$ cat src/rtl/alu_issue_ctrl.sv
// -----------------------------------------------------------------------------
// alu_issue_ctrl
//
// Purpose:
//   Issues one instruction at a time to an external combinational ALU from a
//   four-entry register file. It runs a three-state sequence:
//     IDLE - accept an instruction and capture its source operands.
//     EXEC - present the operands to the ALU and capture its result.
//     WB   - write the result back, update zero_flag, and pulse done.
//   The register file can also be loaded directly at any time and read
//   combinationally for debug.
//
// Ports:
//   clk          in   1       rising-edge clock
//   rst          in   1       asynchronous active-high reset
//   instr_valid  in   1       instruction offered
//   instr        in   8       [7:6] op, [5:4] rd, [3:2] rs1, [1:0] rs2
//   instr_ready  out  1       high only in IDLE
//   ld_en        in   1       direct register load strobe
//   ld_addr      in   2       load target register
//   ld_data      in   DATA_W  load value
//   rd_addr      in   2       debug read select
//   rd_data      out  DATA_W  combinational reg[rd_addr]
//   alu_a        out  DATA_W  ALU source 1 (zero outside EXEC)
//   alu_b        out  DATA_W  ALU source 2 (zero outside EXEC)
//   alu_ctrl     out  3       ALU function select (000 outside EXEC)
//   alu_result   in   DATA_W  ALU result
//   alu_zero     in   1       ALU zero flag
//   done         out  1       one-cycle retire pulse
//   zero_flag    out  1       zero flag of the last retired instruction
// -----------------------------------------------------------------------------
module alu_issue_ctrl #(
  parameter int DATA_W = 8
) (
  input  logic              clk,
  input  logic              rst,
  input  logic              instr_valid,
  input  logic [7:0]        instr,
  output logic              instr_ready,
  input  logic              ld_en,
  input  logic [1:0]        ld_addr,
  input  logic [DATA_W-1:0] ld_data,
  input  logic [1:0]        rd_addr,
  output logic [DATA_W-1:0] rd_data,
  output logic [DATA_W-1:0] alu_a,
  output logic [DATA_W-1:0] alu_b,
  output logic [2:0]        alu_ctrl,
  input  logic [DATA_W-1:0] alu_result,
  input  logic              alu_zero,
  output logic              done,
  output logic              zero_flag
);

  typedef enum logic [1:0] {
    IDLE = 2'd0,
    EXEC = 2'd1,
    WB   = 2'd2
  } state_t;

  state_t            r_state;
  logic [DATA_W-1:0] r_regs [4];
  logic [1:0]        r_rd;
  logic [DATA_W-1:0] r_a_q;
  logic [DATA_W-1:0] r_b_q;
  logic [2:0]        r_ctrl;
  logic [DATA_W-1:0] r_res_q;
  logic              r_z_q;
  logic              r_zero_flag;
  logic              r_done;
  logic              r_ready;

  logic [1:0]        w_op;
  logic [1:0]        w_rd;
  logic [1:0]        w_rs1;
  logic [1:0]        w_rs2;
  logic              w_accept;

  // Opcode to ALU function select.
  function automatic logic [2:0] map_op(input logic [1:0] op);
    case (op)
      2'b00:   map_op = 3'b000;  // add
      2'b01:   map_op = 3'b010;  // sub
      2'b10:   map_op = 3'b100;  // and
      default: map_op = 3'b101;  // or
    endcase
  endfunction

  assign w_op     = instr[7:6];
  assign w_rd     = instr[5:4];
  assign w_rs1    = instr[3:2];
  assign w_rs2    = instr[1:0];
  assign w_accept = instr_valid && r_ready;

  always_ff @(posedge clk or posedge rst) begin
    if (rst) begin
      r_state     <= IDLE;
      for (int i = 0; i < 4; i++) r_regs[i] <= '0;
      r_rd        <= '0;
      r_a_q       <= '0;
      r_b_q       <= '0;
      r_ctrl      <= '0;
      r_res_q     <= '0;
      r_z_q       <= 1'b0;
      r_zero_flag <= 1'b0;
      r_done      <= 1'b0;
      r_ready     <= 1'b1;
    end else begin
      r_done <= 1'b0;

      // Direct load first, so a write-back to the same register later in this
      // block overrides it.
      if (ld_en) r_regs[ld_addr] <= ld_data;

      case (r_state)
        // Stage boundary: accept and capture operands from pre-edge registers.
        IDLE: begin
          if (w_accept) begin
            r_rd    <= w_rd;
            r_a_q   <= r_regs[w_rs1];
            r_b_q   <= r_regs[w_rs2];
            r_ctrl  <= map_op(w_op);
            r_ready <= 1'b0;
            r_state <= EXEC;
          end
        end

        // Stage boundary: capture the ALU result; the operand latches double
        // as the registered ALU drive, so they are cleared on leaving EXEC.
        EXEC: begin
          r_res_q <= alu_result;
          r_z_q   <= alu_zero;
          r_a_q   <= '0;
          r_b_q   <= '0;
          r_ctrl  <= '0;
          r_state <= WB;
        end

        // Stage boundary: retire.
        WB: begin
          r_regs[r_rd] <= r_res_q;
          r_zero_flag  <= r_z_q;
          r_done       <= 1'b1;
          r_ready      <= 1'b1;
          r_state      <= IDLE;
        end

        default: begin
          r_ready <= 1'b1;
          r_state <= IDLE;
        end
      endcase
    end
  end

  assign instr_ready = r_ready;
  assign rd_data     = r_regs[rd_addr];
  assign alu_a       = r_a_q;
  assign alu_b       = r_b_q;
  assign alu_ctrl    = r_ctrl;
  assign done        = r_done;
  assign zero_flag   = r_zero_flag;

endmodule
$ cat config.mk
export PLATFORM = ihp-sg13g2
export DESIGN_NAME = alu_issue_ctrl
export DESIGN_NICKNAME = d
export VERILOG_FILES = /design/src/rtl/alu_issue_ctrl.sv
export SDC_FILE = /design/constraint.sdc
export NUM_CORES = 1
export LEC_CHECK = 0
export BUFFER_PORTS_ARGS = -buffer_cell sg13g2_buf_2
export CORE_ASPECT_RATIO = 1.5
export CORE_MARGIN = 25
export CORE_UTILIZATION = 56
export DETAILED_ROUTE_END_ITERATION = 10
export GPL_TIMING_DRIVEN = 0
export PLACE_DENSITY = 0.91
export SLEW_MARGIN = 25
export SYNTH_ARGS = -nofsm -noshare
export SYNTH_HDL_FRONTEND = slang
export SYNTH_SLANG_ARGS = --single-unit
$ cat constraint.sdc
create_clock -name clk -period 1.9 [get_ports clk]
set_input_delay 0.38 -clock clk [delete_from_list [all_inputs] [get_ports clk]]
set_output_delay 0.38 -clock clk [all_outputs]
set_load 0.1 [all_outputs]
==> results.md, run 1 <==
- Status: finished with violations
- Failing checks: max-fanout violations
- Area grow syn2layout: 17.3%
- Avg Cell Area, Syn: 25.5 sq um
- Critical path class: primary input to output port
- Placed insts: 318
- Total power draw: 6.58 mW
- VDD IR max: 6.03 mV
- Wire per inst: 37.8 um
- Htree depth: 4
- # nets final: 370
- CTS clock-pin slew for the worst setup and hold paths: 0.03 ns
- Worst Tran Pin Value: 0.501 ns
- Mapped Cells: 246
- Relative slew margins: 80.0%
- DRT iter0 DRCs: 155
- Worst EP arrival: 1.21 ns
- Synth cell types: 18
- Hold path start: instr[7]
- Grt ovf: 0
- Placed Area: 0.00690 sq mm
- Setup slack after layout: 0.314 ns
- Clock Latency Late Sink: 0.33 ns
- Worst flop-to-flop path startpoint: instr_ready
- Detailed Route WL: 13100 um
- Metal4 WL: 598 um
- Commonest register cell after synthesis: dfrbpq_1
- Clock sink total: 67
- Leakage power: 270 nW
- Crit-path cells: buf_1 > mux4_1 > buf_2
- Vias in the first global route: 2488
- Total global-route track usage: 7.65%
- Row cnt: 33
- Wl on Metal2: 7550 um
- Hold WC Path Type: primary input to flip-flop
- Well Taps: 0
- First-pass detailed-route iteration total: 4
- Crit path launch type: primary input
- Crit-path max cell delay: 0.33 ns
- Fin cells: 348
- Initial antenna violation count: 0
- Hold Vio Cnt, Final: 0
- Syn. warnings: 1
- I/O pin count: 63
- DP HPWL: 9910 um
- Share of cells above drive strength 1: 27.3%
- Root Buffer: buf_4
- Peak Freq: 631 MHz
- Largest net degree at the start of global routing: 17
- PortBufs: 56
- Unrepaired setup endpoints after global routing: no
- Post-DRT Antenna Nets: 0
- Cell family with most CP delay: buffers and inverters
- Top-area cell type share of the netlist area: 52.3%
- Most frequent cells in the layout: mux2_1 (75), dfrbpq_1 (67), buf_2 (65), inv_1 (35), mux4_1 (24)
- Synth Net Count: 279
- Die area: 0.0245 sq mm
- DR vias: 2450
- Top post-synthesis cells by area: dfrbpq_1 (52%), mux2_1 (22%), mux4_1 (15%), a22oi_1 (2.9%), inv_1 (1.9%)
- Final Max Tran Viols: 0
- Cell Area, Synth: 0.00628 sq mm
- WL Metal3: 4970 um
- Slowest stage cell, crit path: mux4_1
- Die Width: 136 um
- First-pass GRT wire length: 19600 um
- Max-Cap Viols: 0
- Worst R2R Path Depth: 8
- Sequential area share after synthesis: 52.3%
- Final setup viols: 0
- Hold-critical path depth: 2
- CP Max Fanout: 8
- Buf/Inv on CP: 2
- Minimum clock period: 1.59 ns
- Dpl ws: 0.278 ns
- Crit. path cell count: 3
- Final Skew: 0.00386 ns
- Residual DRC: 0
- Post-layout instance area: 0.00737 sq mm
- Critical path origin: rd_addr[1]
- Max-fanout violation count: 1
- Initial Util: 58.6%
- CP Capture Type: output port
- # hold bufs at CTS: 0
- Number of gates resized after cts: 0
- Core area: 0.0107 sq mm
- Worst EP required: 1.52 ns
- DIE HEIGHT: 180 um
- Antenna cells: 0
- CTS Buffer Depth: 2
- Most common cell after layout, fill and taps aside: mux2_1
- Total CTS buffers: 17
- Largest area contributor in the netlist: dfrbpq_1
- Flop and latch count out of synthesis: 67
- GP Congestion: 0.493
- Setup TNS: 0 ns
- Cell area power density: 893 mW/mm^2
- Post-CTS Setup Inserts: 0
- Final period util: 83.5%
- CTS tree: done
- Vias per cell: 7.04
## final timing paths
path                               endpoint  slack (ns)
min in group asynchronous         zero_flag        0.55
worst min register to register  alu_ctrl[0]        0.29
max in group asynchronous        r_regs[26]        0.60
worst max-delay path             rd_data[6]        0.31
worst max register to register     alu_b[2]        0.58
worst min-delay path            alu_ctrl[1]        0.21
## cells by family (layout without fill, tap and decap cells)
kind of cell           Yosys count  in the layout  synth area share [%]
multiplexers                    99             99                  36.2
AND/OR/NAND/NOR                 18             18                  3.15
buffers and inverters           41            143                  4.77
flip-flops                      67             67                  52.3
AO/OA/AOI/OAI                   21             21                  3.57
## layer usage
layer,share of wire [%],vias to the layer above,track usage (%)
Metal1,-,1185,-
Metal2,57,1178,21.6
Metal3,38,84,10.0
Metal4,4.5,3,0.302
Metal5,0.14,-,0
## state kept, by name, indices dropped and copies added, names as in the netlist
signal and cells:
r_rd 2, done 1, r_z_q 1, r_state 2, r_res_q 8, alu_b 8, r_regs 32, zero_flag 1
alu_a 8, alu_ctrl 3, instr_ready 1
## cell usage after synthesis, types with 3 or more instances
cell      count
mux2_1       75
buf_1         3
nand3_1       3
dfrbpq_1     67
inv_2         3
buf_4         3
mux4_1       24
o21ai_1       3
nand2_1       4
nor3_2        5
a22oi_1      17
buf_2         9
nand2b_1      4
inv_1        22
## power by group
part	switching [mW]	total, mW	internal [mW]
Combinational	1.42	2.32	0.909
Clock	0.406	1.06	0.654
Sequential	0.402	3.19	2.79
Total	2.22	6.58	4.36
## per-stage QoR
step	hold slack, ns	util [%]
final	0.214	68.7
after global routing	0.195	68.7
after CTS	0.203	68.7
after detailed placement	0.280	64.4
after global placement	0.273	63.3
after floorplan	0.283	-
## cell type report
type	count	area (sq um)
Timing Repair Buffer	72	624
Multi-Input combinational cell	138	2700
Inverter	26	152
Clock inverter	13	70.8
Buffer	15	147
Fill cell	446	3350
Sequential cell	67	3280
Clock buffer	17	392
Power figures use the tool's default switching activity.
==> run 2, diff against run 1 <==
ABC_AREA = 1   (was not set)
CORE_UTILIZATION = 58   (was 56)
PLACE_DENSITY = 0.92   (was 0.91)
clock period = 1.6 ns   (was 1.9 ns; I/O delays follow)
==> run 2 against run 1 <==
The run still ends with max-fanout violations unresolved. Area after synthesis rose by 22%. Hold slack got worse by 0.070 ns. Setup slack got worse by 0.26 ns. Final cell count is 98% higher. Routed wire length is 41% higher. Clock power up 20%. Largest power group unchanged. Sequential power down 22%. Critical path depth grew 4. Clock skew grew 0.0035 ns. Critical endpoint is now rd_data[7]. Cell area is 22% higher. Non-clock buffer count is 54 higher. Die area increased by 12%.
==> results.md, run 2 <==
- Status: finished with violations (unchanged)
- Failing checks: max-fanout violations (unchanged)
- Hold Vio Cnt, Final: 0 (unchanged)
- Top-area cell type share of the netlist area: 43.0% (was 52.3%)
- CTS clock-pin slew for the worst setup and hold paths: 0.04 ns (was 0.03 ns)
- Well Taps: 0 (unchanged)
- Worst EP required: 1.28 ns (was 1.52 ns)
- CTS tree: done (unchanged)
- Max-fanout violation count: 1 (unchanged)
- Worst EP arrival: 1.23 ns (was 1.21 ns)
- GP Congestion: 0.596 (was 0.493)
- CP Capture Type: output port (unchanged)
- Final setup viols: 0 (unchanged)
- Post-layout instance area: 0.00896 sq mm (was 0.00737 sq mm)
- Final Max Tran Viols: 0 (unchanged)
- Detailed Route WL: 18500 um (was 13100 um)
- Initial antenna violation count: 0 (unchanged)
- WL Metal3: 6940 um (was 4970 um)
- Clock sink total: 67 (unchanged)
- Die Width: 144 um (was 136 um)
- PortBufs: 56 (unchanged)
- Commonest register cell after synthesis: dfrbpq_1 (unchanged)
- Hold WC Path Type: primary input to flip-flop (unchanged)
- Sequential area share after synthesis: 43.0% (was 52.3%)
- First-pass detailed-route iteration total: 5 (was 4)
- Wire per inst: 26.9 um (was 37.8 um)
- Post-CTS Setup Inserts: 0 (unchanged)
- Clock Latency Late Sink: 0.34 ns (was 0.33 ns)
- Most frequent cells in the layout: nand2_1 (219), nand3_1 (116), buf_2 (70), dfrbpq_1 (67), buf_1 (49) (was mux2_1 (75), dfrbpq_1 (67), buf_2 (65), inv_1 (35), mux4_1 (24))
- Largest net degree at the start of global routing: 17 (unchanged)
- Synth Net Count: 587 (was 279)
- Root Buffer: buf_4 (unchanged)
- Largest register FFs: 32 (unchanged)
- Row cnt: 36 (was 33)
- Grt ovf: 0 (unchanged)
- Vias in the first global route: 4122 (was 2488)
- Largest Register: r_regs (unchanged)
- Minimum clock period: 1.55 ns
- Fin cells: 688 (was 348)
- First-pass GRT wire length: 28300 um (was 19600 um)
- DP HPWL: 14900 um (was 9910 um)
- Relative slew margins: 90.2% (was 80.0%)
- Mapped Cells: 554 (was 246)
- Worst hold slack: 0.144 ns (was 0.214 ns)
- Final period util: 96.7%
- Peak Freq: 646 MHz
- Total global-route track usage: 9.52% (was 7.65%)
- Placed insts: 658 (was 318)
- Most common cell in the netlist: nand2_1 (was mux2_1)
- Share of cells above drive strength 1: 22.1% (was 27.3%)
- Core area: 0.0127 sq mm (was 0.0107 sq mm)
- Total power draw: 4.24 mW (was 6.58 mW)
- Initial Util: 60.2% (was 58.6%)
- # nets final: 710 (was 370)
- Cell area power density: 473 mW/mm^2 (was 893 mW/mm^2)
- I/O pin count: 63 (unchanged)
- Number of gates resized after cts: 0 (unchanged)
- Most frequent cells after synthesis: nand2_1 (219), nand3_1 (116), dfrbpq_1 (67) (was mux2_1 (75), dfrbpq_1 (67), mux4_1 (24))
- Antenna cells: 0 (unchanged)
- Most common cell after layout, fill and taps aside: nand2_1 (was mux2_1)
- Synth cell types: 21 (was 18)
- CP Max Fanout: 8 (unchanged)
- DR vias: 4472 (was 2450)
- Area grow syn2layout: 17.4% (was 17.3%)
- Cell Area, Synth: 0.00763 sq mm (was 0.00628 sq mm)
- Unrepaired setup endpoints after global routing: no (unchanged)
- Crit path launch type: primary input (unchanged)
- Metal4 WL: 2420 um (was 598 um)
- Placed Area: 0.00849 sq mm (was 0.00690 sq mm)
- CTS Buffer Depth: 2 (unchanged)
- Wl on Metal2: 9080 um (was 7550 um)
- Worst Tran Pin Value: 0.245 ns (was 0.501 ns)
- DIE HEIGHT: 190 um (was 180 um)
- VDD IR max: 8.39 mV (was 6.03 mV)
- Avg Cell Area, Syn: 13.8 sq um (was 25.5 sq um)
- DRT iter0 DRCs: 373 (was 155)
- Total CTS buffers: 17 (unchanged)
- Critical path class: primary input to output port (unchanged)
- Leakage power: 290 nW (was 270 nW)
- Top post-synthesis cells by area: dfrbpq_1 (43%), nand2_1 (21%), nand3_1 (14%), buf_8 (4.3%), nand2_2 (4.0%) (was dfrbpq_1 (52%), mux2_1 (22%), mux4_1 (15%), a22oi_1 (2.9%), inv_1 (1.9%))
- Syn. warnings: 1 (unchanged)
- Largest area contributor in the netlist: dfrbpq_1 (unchanged)
- Residual DRC: 0 (unchanged)
- Htree depth: 4 (unchanged)
- Flop and latch count out of synthesis: 67 (unchanged)
- Final Skew: 0.00733 ns (was 0.00386 ns)
- Vias per cell: 6.50 (was 7.04)
- Setup TNS: 0 ns (unchanged)
- Max-Cap Viols: 0 (unchanged)
- Post-DRT Antenna Nets: 0 (unchanged)
- Die area: 0.0274 sq mm (was 0.0245 sq mm)
- # hold bufs at CTS: 0 (unchanged)
## run 2: layout make-up
cell class              instances  area (sq um)
plain buffers                  37           610
clock buffers                  17           392
clock inverters                13          70.8
fillers                       633          3720
inverters                      25           163
multi-input cells             425          3580
flip-flops and latches         67          3280
repair buffers                104           858
## run 2: kinds of logic (layout without fill, tap and decap cells)
| kind of cell | count (synthesis) | count (layout) | share of synthesized area, % |
|---|---|---|---|
| muxes | 2 | 2 | 0.476 |
| and+or+nand+nor | 387 | 387 | 42.0 |
| buffers and inverters | 62 | 196 | 10.1 |
| AOI/OAI and AO/OA | 36 | 36 | 4.47 |
| DFF | 67 | 67 | 43.0 |
## run 2: layer usage
layer | global-route usage, % | vias to the layer above | share of wire (%)
Metal1 | - | 2145 | -
Metal2 | 25.2 | 1994 | 49
Metal3 | 12.3 | 315 | 38
Metal4 | 2.11 | 18 | 13
Metal5 | 0 | - | 0.27
## run 2: path summary, 6_finish.rpt
kind                                     from         end  slack, ns  cells past startpoint
worst max-delay path               rd_addr[0]  rd_data[7]       0.05                      7
worst min-delay path            alu_result[0]  r_res_q[0]       0.14                      3
worst max register to register        r_rd[0]   r_regs[9]       0.12                     10
worst min register to register       alu_a[5]    alu_a[5]       0.29                      2
max in group asynchronous                 rst   zero_flag       0.59                      6
min in group asynchronous                 rst    alu_a[2]       0.49                      4
## run 2: worst max-delay path, stage by stage
cell     delay, ns
buf_2         0.10
inv_2         0.08
buf_2         0.10
buf_1         0.15
nand2_1       0.08
a22oi_1       0.13
buf_2         0.26
## run 2: report_power, final
group          internal [mW]  total, mW  switching [mW]
combinational          0.161      0.475           0.314
clock                  0.778       1.27           0.488
sequential              2.38       2.50           0.120
total                   3.32       4.24           0.921
## run 2: stage by stage
step	setup slack (ns)	util [%]
finish	0.0532	70.7
global route	0.00716	70.7
CTS	0.0695	70.7
detailed placement	0.0772	67.0
global placement	0.219	64.3
floorplan	0.00340	-
